<file path="config.mk">
export PLATFORM = ihp-sg13g2
export DESIGN_NAME = lif_neuron_core
export DESIGN_NICKNAME = d
export VERILOG_FILES = /design/src/rtl/lif_neuron_core.sv
export SDC_FILE = /design/constraint.sdc
export NUM_CORES = 1
export LEC_CHECK = 0
export BUFFER_PORTS_ARGS = -buffer_cell sg13g2_buf_2
export CAP_MARGIN = 20
export CORE_UTILIZATION = 54
export DETAILED_ROUTE_END_ITERATION = 12
export GPL_TIMING_DRIVEN = 1
export PLACE_DENSITY = 0.81
export SYNTH_ARGS = -nofsm -noshare
export SYNTH_HDL_FRONTEND = slang
export SYNTH_SLANG_ARGS = --single-unit
</file>
<file path="constraint.sdc">
create_clock -name clk -period 2.5 [get_ports clk]
set_input_delay 0.375 -clock clk [delete_from_list [all_inputs] [get_ports clk]]
set_output_delay 0.375 -clock clk [all_outputs]
set_load 0.05 [all_outputs]
</file>
<file path="src/rtl/lif_neuron_core.sv">
// Single leaky integrate-and-fire neuron: leaks, integrates input current, fires at a
// programmable threshold and then holds in a refractory window.
module lif_neuron_core #(
  parameter int WIDTH         = 8,
  parameter int THRESHOLD     = 200,
  parameter int LEAK_SHIFT    = 4,
  parameter int REFRAC_CYCLES = 4
) (
  input  logic             clk,
  input  logic             rst_n,
  input  logic             ena,
  input  logic [WIDTH-1:0] current_in,
  input  logic             in_valid,
  input  logic             thr_load,
  input  logic [WIDTH-1:0] thr_in,
  output logic [WIDTH-1:0] membrane,
  output logic             spike,
  output logic             refractory,
  output logic [7:0]       spike_count,
  output logic             fsm_state
);

  localparam int CW = (REFRAC_CYCLES < 1) ? 1 : $clog2(REFRAC_CYCLES + 1);

  localparam logic [0:0] ST_INTEGRATE = 1'b0;
  localparam logic [0:0] ST_REFRACT   = 1'b1;

  logic [0:0]       state;
  logic [CW-1:0]    refrac_cnt;
  logic [WIDTH-1:0] threshold;
  logic [WIDTH-1:0] leaked;
  logic [WIDTH:0]   sum;
  logic             fire;
  logic [WIDTH-1:0] sum_sat;

  // The sum keeps one extra bit so the threshold compare sees the true value.
  always_comb begin
    leaked  = membrane - (membrane >> LEAK_SHIFT);
    sum     = {1'b0, leaked} + (in_valid ? {1'b0, current_in} : '0);
    fire    = (sum >= {1'b0, threshold});
    sum_sat = sum[WIDTH] ? '1 : sum[WIDTH-1:0];
  end

  always_ff @(posedge clk or negedge rst_n) begin
    if (!rst_n) begin
      state       <= ST_INTEGRATE;
      refrac_cnt  <= '0;
      threshold   <= WIDTH'(THRESHOLD);
      membrane    <= '0;
      spike       <= 1'b0;
      spike_count <= '0;
    end else if (ena) begin
      // A load takes effect after this edge; this cycle's compare uses the old value.
      if (thr_load) threshold <= thr_in;
      case (state)
        ST_INTEGRATE: begin
          if (fire) begin
            membrane    <= '0;
            spike       <= 1'b1;
            spike_count <= spike_count + 8'd1;
            if (REFRAC_CYCLES != 0) begin
              refrac_cnt <= CW'(REFRAC_CYCLES);
              state      <= ST_REFRACT;
            end
          end else begin
            membrane <= sum_sat;
            spike    <= 1'b0;
          end
        end
        default: begin
          membrane   <= '0;
          spike      <= 1'b0;
          refrac_cnt <= refrac_cnt - CW'(1);
          if (refrac_cnt == CW'(1)) state <= ST_INTEGRATE;
        end
      endcase
    end else begin
      spike <= 1'b0;
    end
  end

  assign refractory = (refrac_cnt != '0);
  assign fsm_state  = state;

endmodule

</file>
==> flow_results.org, run 1 <==
** Run status
- The flow ran to the end, but the final reports show violations.
- The checks that failed: negative setup slack.

** Critical path
- STA classifies the critical path startpoint as a flop.
- Worst path max stage delay :: 0.23 ns
- CP endpoint kind :: flop
- CP Max Fanout :: 5
- The critical path goes through nand2b_2 -> a221oi_1 -> o21ai_1 -> and2_2 -> a221oi_1 -> buf_2 -> o21ai_1 -> nand3_1 -> nand4_1 -> a21o_1 -> a21o_1 -> o21ai_1 -> nand2_2 -> buf_1 -> or3_2 -> xnor2_1.
- Data arrives at the worst endpoint at between 2 and 3 ns.
- The most numerous cell type found on the critical path is o21ai_1.
- On the critical path, the stage with the largest delay is an instance of a221oi_1.
- Crit Path Category :: flop to flop
- Worst Path Required :: approximately 2.6 ns

** Detailed routing
- Via count of the routed design :: 3061
- For this block, the initial DRC count from the detailed router was roughly 220.
- The first detailed-routing pass took 4 iterations.
- Vias per Instance :: 6.34
- The routed design has between 10000 and 15000 microns of wire.
- Post-route DRC violation count :: 0
- The count of nets left with antenna violations once routing finished came out at 0.
- Routed length per placed instance :: approximately 22 microns

** Hold path
- The tightest min-delay check is of the flop to flop type.

** Global routing
- Entering global routing, the biggest net connects 9 pins.
- Antenna violations before repair :: 0
- The first global-routing pass estimated between 15000 and 20000 microns of wire.
- In the global route stage, Metal2 resource usage came out at 0.223.
- For this run the aggregate overflow at the end of global routing stands at 0.
- Grt Metal3 use :: 0.127
- Global-route layer with the greatest usage :: Metal2
- In the global route stage, overall resource usage came out at 0.0848.
- Via count of the first global-routing pass :: 2942
- Grt Metal4 use :: 0.00138

** Power and ir drop
- Leakage :: approximately 200 nW
- Peak supply drop :: between 8 and 9 mV
- For this design the ratio of total power to cell area is 499 nW/um^2.
- Final Power :: about 3 mW

** Floorplanning
- The die is 130 microns wide.
- The core region is ~8600 sq um.
- Number of rows in the core area :: 24
- Number of tap cells inserted :: 0
- The floorplan step defined a die boundary enclosing approximately 17000 sq um.
- Vertical die dimension :: ~130 microns
- For this configuration, the core starts out at a cell density of 0.568.
- During I/O placement, the number of pins put on the boundary was 40.

** Clock network
- Clock tree buffer depth :: 2
- Clock latency of the later-clocked register in the worst-skew pair :: about 0.21 ns
- Clock-pin slew was measured on the worst setup and hold paths at 0.04 ns.
- TritonCTS built the clock tree.
- The tree is rooted in a buf_4.
- TritonCTS buffer count :: 9
- Hold repair after CTS inserted 0 buffers.
- The clock net in this run drives a total of 29 sinks.
- CTS built an H-tree with a depth of 3.

** Synthesis
- Synthesis produced 361 cells.
- Of the post-synthesis cell area, the dominant cell type holds 0.291.
- Of all cell types, the one taking the most synthesized area is dfrbpq_1.
- Mean cell area of the mapped netlist :: between 10 and 15 sq um
- Register bit total from synthesis :: 29
- Total standard cell area after synthesis :: around 4900 sq um
- Post-synth net total :: ~380
- Sequential fraction of the synthesis area :: 0.291
- Commonest register cell after synthesis :: dfrbpq_1
- Largest cells by area after synthesis :: dfrbpq_1, o21ai_1, nand2_1, a221oi_1, mux2_1
- Distinct cell type count after synthesis :: 41
- After synthesis, the most frequently instantiated cells are nand2_1, o21ai_1, dfrbpq_1, inv_1, nor2_1.
- For this run, the number of Yosys warnings is 1.

** STA
- In the post-route analysis, the smallest setup slack over all paths is -0.0369 ns.
- Post-layout minimum cycle time :: roughly 2.5 ns
- Setup repair after global routing could not meet its margin everywhere.
- Max transition margin :: 0.898
- Between clock sinks in the finished design, the worst skew comes to 0.00539 ns.
- Number of max-fanout violations in the final report :: 0
- Timing would allow up to ~0.39 GHz.
- The final-report hold violation count was 0.
- Number of pins with negative max-slew slack in the final report :: 0
- Dividing the final minimum period by the clock period gives 1.01.
- Final setup violation count :: 6
- Transition time at the pin with the least slew margin :: 0.257 ns

** Place
- Sum of net half-perimeters after detailed placement :: ~8400 microns
- Port buffering added 39 buffers.
- Before CTS, the worst setup slack after placement is -0.185 ns.
- # placed instances :: 448
- Gpl congestion :: between 0.5 and 0.6

** Final layout
- Growth of design area from synthesis to finish :: 21.1%
- Diode count :: 0
- Of the cells placed in the final design, the portion with a size suffix greater than 1 is 0.201.
- Nets :: approximately 500
- The layout has around 430 filler cells.
- For this run, the number of standard cells in the final layout without fillers is just under 500.

** Run
- Max-cap violations :: 0
-- timing repair --
item                                    CTS  global route
setup buffers                            11             8
gates resized for setup                   9             9
endpoints found under the setup margin   18            21
pin swaps                                20            17
-- layout make-up --
cell class / instances / area, sq um / area share
inverter: 24 / 131 / 0.0221
sequential: 29 / 1430 / 0.243
clock buffer: 13 / 160 / 0.0271
timing repair buffer: 122 / 1010 / 0.171
clock inverter: 3 / 16.3 / 0.00277
multi-input combinational: 292 / 3150 / 0.534
-- metrics by stage --
stage	hold WS [ns]	cell area (sq um)	util	TNS [ns]
4_1_cts	0.279	5800	0.677	-0.0665
3_3_place_gp	0.265	5510	0.642	-0.0540
3_5_place_dp	0.270	5510	0.642	-1.67
6_report	0.274	5900	0.688	-0.0997
5_1_grt	0.291	5900	0.688	-4.19
2_1_floorplan	0.269	4890	-	0
-- kinds of logic after synthesis --
| kind of cell | synth area share |
|---|---|
| simple gates | 0.332 |
| mux | 0.0450 |
| flops | 0.291 |
| buf+inv | 0.0726 |
| xor+xnor | 0.0536 |
| compound gates | 0.206 |
-- path summary, 6_finish.rpt --
kind | depth (start not counted) | end | slack, ns | from
setup / recovery | 16 | spike_count[1]$_DFFE_PN0P_ | -0.04 | membrane[5]$_DFFE_PN0P_
hold / removal | 1 | spike_count[7]$_DFFE_PN0P_ | 0.27 | spike_count[7]$_DFFE_PN0P_
setup reg to reg | 16 | spike_count[1]$_DFFE_PN0P_ | -0.04 | membrane[5]$_DFFE_PN0P_
hold reg to reg | 1 | spike_count[7]$_DFFE_PN0P_ | 0.27 | spike_count[7]$_DFFE_PN0P_
max in group asynchronous | 2 | threshold[7]$_DFFE_PN1P_ | 1.79 | rst_n
min in group asynchronous | 1 | spike_count[3]$_DFFE_PN0P_ | 0.40 | rst_n
-- metal layers --
metal	routed length (microns)	up-vias	part of all wire
Metal4	590	0	0.056
Metal3	4540	121	0.43
Metal2	5470	1381	0.52
Metal1	-	1559	-
Metal5	0	-	0
-- worst max-delay path, delay by kind of cell, from the launching register on --
kind	cells	cell delay, ns
compound gates	7	1.06
simple gates	6	0.79
buf+inv	2	0.26
flops	1	0.21
xor+xnor	1	0.09
-- flip-flops by register name (all words and copies together), names as in the netlist --
name and flops:
fsm_state 1, refrac_cnt 3, spike 1, membrane 8, spike_count 8, threshold 8
-- placed cells by master, fill, tap and decap left out, drive strengths merged --
cell / instances
buf: 135
nand2: 39
o21ai: 37
dfrbpq: 29
inv: 27
nor2: 23
a21oi: 23
nor3: 19
nand3: 16
a221oi: 14
a21o: 14
mux2: 12
xnor2: 11
and2: 11
nand4: 10
nor4: 10
nor2b: 9
nand2b: 8
xor2: 7
a22oi: 6
or3: 6
and3: 4
and4: 4
or2: 4
or4: 3
nand3b: 2
-- where the power goes --
group | switching (mW) | internal (mW) | total (mW)
sequential | 0.0945 | 0.800 | 0.895
combinational | 1.03 | 0.756 | 1.78
clock | 0.115 | 0.153 | 0.268
total | 1.24 | 1.71 | 2.95
(Power assumes the default switching activity.)
==> inputs of run 2 (changes only) <==
--- a/config.mk
+++ b/config.mk
@@ -11,6 +11,7 @@
 export DETAILED_ROUTE_END_ITERATION = 12
 export GPL_TIMING_DRIVEN = 1
 export PLACE_DENSITY = 0.81
+export REMOVE_ABC_BUFFERS = 1
 export SYNTH_ARGS = -nofsm -noshare
 export SYNTH_HDL_FRONTEND = slang
 export SYNTH_SLANG_ARGS = --single-unit
==> flow_results.org, run 2 (synthesis gave the netlist of run 1 again) <==
** Clock network
- The total of hold buffers inserted after clock tree synthesis came to 0 (unchanged).
- TritonCTS buffer count :: 9 (unchanged)
- The worst-case clock buffer depth was 2 (unchanged).
- CTS placed an instance of buf_4 at the clock tree root.
- The clock edge transition at the registers on the reported setup and hold paths was 0.04 ns (about the same).
- The count of H-tree levels built during CTS came to 3 (unchanged).
- CTS tree :: done
- Clock Sinks :: 29 (unchanged)
- The source-to-sink clock delay at the later pin of the worst-skew pair came to 0.21 ns (about the same).

** Power and ir drop
- P per Cell Area :: 500 nW/um^2 (+0.26%)
- Fraction of power consumed by sequential logic :: 0.304 (about the same)
- The switching power of the nets is 1.24 mW (+0.24%).
- The internal power is 1.73 mW (+1.0%).
- The net switching fraction of the power was 0.418 (-0.00190).
- The part of the total power dissipated in the clock network came to 0.082 (-0.009).
- The total design power came to 2.97 mW (+0.69%).
- Leakage :: 201 nW (+0.76%)
- The maximum vdd drop came to 9.78 mV (+21%).
- The share of power burned in combinational logic is 0.613 (+0.008).

** Floorplanning
- The width of the chip was 130 microns (unchanged).
- The die height is 130 microns (unchanged).
- The starting utilization of the core area came to 0.568 (unchanged).
- Top-level I/O count :: 40 (unchanged)
- The floorplan die area was 16900 sq um (unchanged).
- The area inside the core boundary is 8580 sq um (unchanged).
- The standard-cell row count came to 24 (unchanged).
- Number of tap cells inserted :: 0 (unchanged)

** Place
- Placed cell areas :: 5450 sq um (-1.0%)
- Worst slack, placed :: -0.154 ns (+0.0309 ns)
- Number of input and output port buffers inserted :: 39 (unchanged)
- The final estimated routing congestion in global placement came to 0.507 (-0.53%).
- The final HPWL from detailed placement was 8180 microns (-2.2%).

** Global routing
- Metal2 is the most crowded layer.
- Residual overflow from global routing :: 0 (unchanged)
- The largest net degree at the start of global routing came to 9 (unchanged).
- The global-route usage over all layers was 0.0833 (-0.00148).
- The number of global-route vias before repair is 2983 (+1.4%).
- Grt Metal4 use :: 0.000551 (-0.000826)
- The number of antenna violations at the first check in global routing came to 0 (unchanged).
- The fraction of Metal2 tracks used by global routing came to 0.214 (-0.00909).
- The Metal3 track utilization from global routing came to 0.130 (+0.00226).
- Global-route wire length before repair :: 17000 microns (-0.76%)

** Critical path
- Count of cells along the worst register-to-register path :: 16 (unchanged)
- The minimum setup slack among reg-to-reg paths was 0.02 ns (+0.06 ns).
- Critical Path Start Type :: flop
- CP Max Fanout :: 8 (+3)
- The required time of the critical path is 2.58 ns (about the same).
- Worst R2R Start :: membrane[1]$_DFFE_PN0P_
- RR Endpoint :: spike_count[1]$_DFFE_PN0P_
- STA classifies the critical path endpoint as a flop.
- By startpoint and endpoint, the worst setup path is classified as flop to flop.
- Arrival time of the worst setup path :: 2.56 ns (-0.07 ns)

** Hold path
- Worst hold path endpoint :: spike_count[7]$_DFFE_PN0P_
- The worst hold path begins at spike_count[7]$_DFFE_PN0P_.
- The tightest min-delay check is of the flop to flop type.
- Worst hold path depth :: 1 (unchanged)

** Final layout
- The total non-filler cell area in the finished layout was 5930 sq um (+0.43%).
- Growth of design area from synthesis to finish :: 21.6%
- In the layout the commonest cells are buf_1, buf_2, o21ai_1.
- Diode count :: 0 (unchanged)
- Registers with the most flip-flops :: membrane: 8 flops, spike_count: 8 flops, threshold: 8 flops
- Nets :: 499 (unchanged)
- Ratio of cells with drive above 1 in the final layout :: 0.234 (+0.0330)
- The library cell used most frequently in the layout, excluding fill and tap cells, is buf_1.

** STA
- The final-report hold violation count was 0 (unchanged).
- Post-layout minimum cycle time :: 2.48 ns (-0.0560 ns)
- The final cycle utilization of the critical path was 0.992 (-0.0224).
- Peak Freq :: 0.403 GHz (+2.3%)
- Setup repair after global routing missed its margin :: yes
- The final critical-path setup slack is 0.0191 ns (+0.0560 ns).
- The final total negative setup slack was 0 ns (+0.0997 ns).
- Number of max-fanout violations in the final report :: 0 (unchanged)
- Transition time at the pin with the least slew margin :: 0.247 ns (-0.00927 ns)
- Worst clock skew on the final layout :: 0.00407 ns (-0.00132 ns)
- Max transition margin :: 0.901 (+0.00370)
- The number of failing setup endpoints in the final timing report was 0 (-6).
- Number of pins with negative max-slew slack in the final report :: 0 (unchanged)

** Run status
- The flow ran to the end, and the final reports show no timing, DRC or antenna violations.

** Detailed routing
- The first-pass detailed-route iteration total was 4 (unchanged).
- Via count of the routed design :: 3067 (+0.20%)
- The total DRC errors in the routed layout is 0 (unchanged).
- Routed length per placed instance :: 22.0 microns (+0.37%)
- Total Routed Length :: 10500 microns (-0.46%)
- Vias per Instance :: 6.40 (+1.0%)
- Count of antenna-violating nets left after detailed routing :: 0 (unchanged)
- Detailed Route Iter0 Violations :: 194 (-11%)

** Run
- Max-cap violations :: 0 (unchanged)
==> run 2: cell count changes in the layout (fill, tap and decap cells not counted), moves of 2 or more <==
cell	before	now
dfrbpq_2	6	8
dfrbpq_1	23	21
buf_2	47	53
buf_4	10	12
buf_1	76	63
==> run 2: worst max-delay path, stage by stage (launching register included) <==
cell      delay (ns)
dfrbpq_2        0.23
xnor2_1         0.13
buf_8           0.11
o21ai_1         0.07
a21o_2          0.16
a22oi_1         0.17
or3_1           0.18
a21o_1          0.13
a21o_1          0.12
nand4_1         0.16
a21o_1          0.15
a21o_1          0.12
o21ai_1         0.14
nand2_2         0.12
buf_2           0.10
or3_2           0.16
xnor2_1         0.10
==> run 2: through the flow <==
stage               hold WS [ns]   util  cells
floorplan                  0.269      -    345
global placement           0.266  0.636    439
detailed placement         0.268  0.636    439
CTS                        0.278  0.668    465
global route               0.292  0.691    479
finish                     0.267  0.691    479
==> run 2: area by class of cell <==
type                    count  area [sq um]
clock buffers               9           131
multi-input cells         292          3160
inverters                  24           132
flip-flops and latches     29          1440
fillers                   426          2650
repair buffers            122          1050
clock inverters             3          16.3
==> run 2: power by group through the flow <==
stage | clock network [mW] | logic [mW] | registers, mW
2_1_floorplan | 0 | 0.970 | 1.02
3_3_place_gp | 0 | 1.56 | 0.894
3_5_place_dp | 0 | 1.60 | 0.897
4_1_cts | 0.247 | 1.68 | 0.897
5_1_grt | 0.266 | 1.98 | 0.918
6_report | 0.244 | 1.82 | 0.903
==> run 2: how the worst max path moves through the flow <==
stage | to | slack (ns) | from
global route | refrac_cnt[0]$_DFFE_PN0P_ | -0.18 | membrane[4]$_DFFE_PN0P_
global placement | refrac_cnt[0]$_DFFE_PN0P_ | -0.08 | membrane[4]$_DFFE_PN0P_
CTS | spike_count[1]$_DFFE_PN0P_ | 0.0004 | membrane[4]$_DFFE_PN0P_
finish | spike_count[1]$_DFFE_PN0P_ | 0.02 | membrane[1]$_DFFE_PN0P_
floorplan | spike_count[1]$_DFFE_PN0P_ | -0.19 | membrane[4]$_DFFE_PN0P_
detailed placement | refrac_cnt[0]$_DFFE_PN0P_ | -0.15 | membrane[4]$_DFFE_PN0P_
==> run 2: layer usage <==
metal   vias to the layer above  wire, microns
Metal5                        -              0
Metal4                        0            472
Metal3                      110           4590
Metal2                     1401           5480
Metal1                     1556              -
==> run 2: what timing repair did <==
action / 4_1_cts / 5_1_grt
setup buffers: 14 / 15
endpoints found under the setup margin: 20 / 21
pin swaps: 13 / 36
resized for setup: 13 / 23
==> inputs of run 3 (changes only) <==
--- a/config.mk
+++ b/config.mk
@@ -7,9 +7,11 @@
 export LEC_CHECK = 0
 export BUFFER_PORTS_ARGS = -buffer_cell sg13g2_buf_2
 export CAP_MARGIN = 20
+export CORE_ASPECT_RATIO = 2
 export CORE_UTILIZATION = 54
 export DETAILED_ROUTE_END_ITERATION = 12
 export GPL_TIMING_DRIVEN = 1
+export MAX_ROUTING_LAYER = Metal4
 export PLACE_DENSITY = 0.81
 export REMOVE_ABC_BUFFERS = 1
 export SYNTH_ARGS = -nofsm -noshare
==> flow_results.org, run 3 (synthesis gave the netlist of run 1 again) <==
** Critical path
- Worst Path Required :: 2.60 ns (+0.02 ns)
- The worst setup path is launched from a flop.
- The minimum setup slack among reg-to-reg paths was -0.05 ns (-0.07 ns).
- Crit Path Category :: flop to flop
- The data arrival time of the critical path was 2.65 ns (+0.09 ns).
- The critical-path maximum fanout came to 8 (unchanged).
- CP endpoint kind :: flop
- The depth of the most critical reg-to-reg path was 16 (unchanged).

** Run
- Max-cap violations :: 0 (unchanged)

** Detailed routing
- The post-route antenna net violation count is 0 (unchanged).
- Metal4 routed wirelength :: 1850 microns (+290%)
- The total DRC errors in the routed layout is 0 (unchanged).
- The initial DRC count is 267 (+38%).
- The final wirelength was 12200 microns (+15%).
- Via count of the routed design :: 3290 (+7.3%)
- The total routed wire length on the Metal2 layer came to 6700 microns (+22%).
- The total Metal3 wirelength after detailed routing is 3610 microns (-21%).
- Number of search-and-repair iterations in the first detailed-routing pass :: 5 (+1)
- Routed length per placed instance :: 24.8 microns (+13%)
- The via-per-instance ratio was 6.71 (+4.9%).

** Floorplanning
- The standard-cell row count came to 35 (+46%).
- The boundary pin count came to 40 (unchanged).
- The tap cell count is 0 (unchanged).
- The floorplan die area is 17300 sq um (+2.4%).
- Vertical die dimension :: 169 microns (+30%)
- Core Area :: 8830 sq um (+2.9%)
- The starting utilization of the core area is 0.552 (-0.0160).
- Die X-Extent :: 102 microns (-21%)

** Global routing
- The number of global-route vias before repair is 2968 (-0.50%).
- Residual overflow from global routing :: 0 (unchanged)
- Overall routing resource usage :: 0.137 (+0.0539)
- The global-route wire length before repair was 18700 microns (+9.9%).
- Pin count of the biggest net entering global routing :: 9 (unchanged)
- Antenna violations before repair :: 0 (unchanged)

** Final layout
- The post-layout instance count excluding filler cells came to 490 (+2.3%).
- Growth of design area from synthesis to finish :: 23.0%
- The final cell utilization of the core was 0.679 (-0.0119).
- The share of cells above drive strength 1 was 0.220 (-0.0134).
- Registers with the most flip-flops :: membrane: 8 flops, spike_count: 8 flops, threshold: 8 flops
- Leaving out fill and tap cells, the most frequent cell in the layout is buf_1.
- Leaving out fill and tap cells, the most frequent cells in the layout are buf_1, buf_2, o21ai_1, nand2_1, inv_1.
- Diode count :: 0 (unchanged)
- Layout Cell Area excl Fill :: 5990 sq um (+1.1%)
- The number of nets at the end of the flow is 510 (+2.2%).

** STA
- The worst clock skew came to 0.00693 ns (+0.00286 ns).
- The relative slew slack came to 0.891 (-0.0108).
- Number of pins with negative max-slew slack in the final report :: 0 (unchanged)
- The number of max-fanout violations in the final report came to 0 (unchanged).
- The highest achievable clock rate came to 0.392 GHz (-2.7%).
- The actual transition at the worst max-transition pin was 0.274 ns (+0.0271 ns).
- Setup repair after global routing could not meet its margin everywhere.
- Final setup violation count :: 5 (+5)
- Post-layout minimum cycle time :: 2.55 ns (+0.0697 ns)
- The final-report hold violation count was 0 (unchanged).
- The final cycle utilization of the critical path came to 1.02 (+0.0279).
- The final critical-path setup slack is -0.0506 ns (-0.0697 ns).
- Setup TNS :: -0.115 ns (-0.115 ns)

** Clock network
- Clock tree buffer depth :: 2 (unchanged)
- Clock latency of the later-clocked register in the worst-skew pair :: 0.22 ns (about the same)
- The total CTS buffers is 9 (unchanged).
- TritonCTS built the clock tree.
- The tree is rooted in a buf_4.
- The CTS sink count came to 29 (unchanged).
- Clock slew at reported path FFs :: 0.04 ns (about the same)
- The count of H-tree levels built during CTS is 3 (unchanged).

** Hold path
- Tightest Hold Check Type :: flop to flop
- The number of instances on the worst hold path came to 1 (unchanged).

** Power and ir drop
- The leakage power came to 207 nW (+2.9%).
- The total design power was 3.05 mW (+3.0%).
- The maximum vdd drop was 6.98 mV (-29%).
- The power density normalized to cell area was 509 nW/um^2 (+1.8%).

** Place
- Number of input and output port buffers inserted :: 39 (unchanged)
- The placed cell count came to 445 (+1.4%).
- Gpl congestion :: 0.643 (+27%)
- Sum of net half-perimeters after detailed placement :: 9230 microns (+13%)
- The post-placement cell area is 5510 sq um (+1.1%).

** Run status
- The checks that failed: negative setup slack.
- Result of the run :: finished with violations
## run 3: area by class of cell
type	instances	area [sq um]
Multi-Input combinational cell	292	3160
Timing Repair Buffer	133	1120
Clock buffer	9	131
Inverter	24	134
Fill cell	456	2830
Sequential cell	29	1430
Clock inverter	3	16.3
## run 3: final timing paths
check | start | endpoint
max | membrane[5]$_DFFE_PN0P_ | spike_count[1]$_DFFE_PN0P_
max in group asynchronous | rst_n | membrane[2]$_DFFE_PN0P_
max reg2reg | membrane[5]$_DFFE_PN0P_ | spike_count[1]$_DFFE_PN0P_
min in group asynchronous | rst_n | threshold[4]$_DFFE_PN0P_
min | spike_count[7]$_DFFE_PN0P_ | spike_count[7]$_DFFE_PN0P_
min reg2reg | spike_count[7]$_DFFE_PN0P_ | spike_count[7]$_DFFE_PN0P_
## run 3: stage by stage
stage | hold slack (ns) | setup slack (ns)
after detailed placement | 0.266 | -0.117
final | 0.268 | -0.0506
after CTS | 0.279 | -0.0110
after global placement | 0.265 | -0.0323
after global routing | 0.277 | -0.204
after floorplan | 0.269 | -0.187
## run 3: power by group
| group | switching, mW | internal (mW) | total (mW) |
|---|---|---|---|
| Combinational | 1.09 | 0.810 | 1.90 |
| Clock | 0.119 | 0.135 | 0.255 |
| Sequential | 0.102 | 0.801 | 0.903 |
## run 3: worst max-delay path: stages (launching register included)
cell and delay, ns:
dfrbpq_2 0.21, nand2b_2 0.14, buf_2 0.09, a221oi_1 0.18, a21oi_2 0.10, a22oi_1 0.19, or3_1 0.15, a21o_1 0.12
a21o_1 0.12, nand4_1 0.17, a21o_1 0.18, a21o_1 0.13, o21ai_1 0.16, nand2_2 0.11, buf_8 0.11, or3_2 0.16
xnor2_1 0.10
## run 3: metal layers
metal | share of wire | GRT usage
Metal2 | 0.55 | 0.309
Metal3 | 0.30 | 0.0949
Metal4 | 0.15 | 0.0248
Metal5 | 0 | -
## run 3: repair_timing
action	in CTS	in global routing
resized for setup	17	12
hold buffers	0	0
setup endpoints to repair	20	21
setup buffers	24	9
pin swaps	26	34
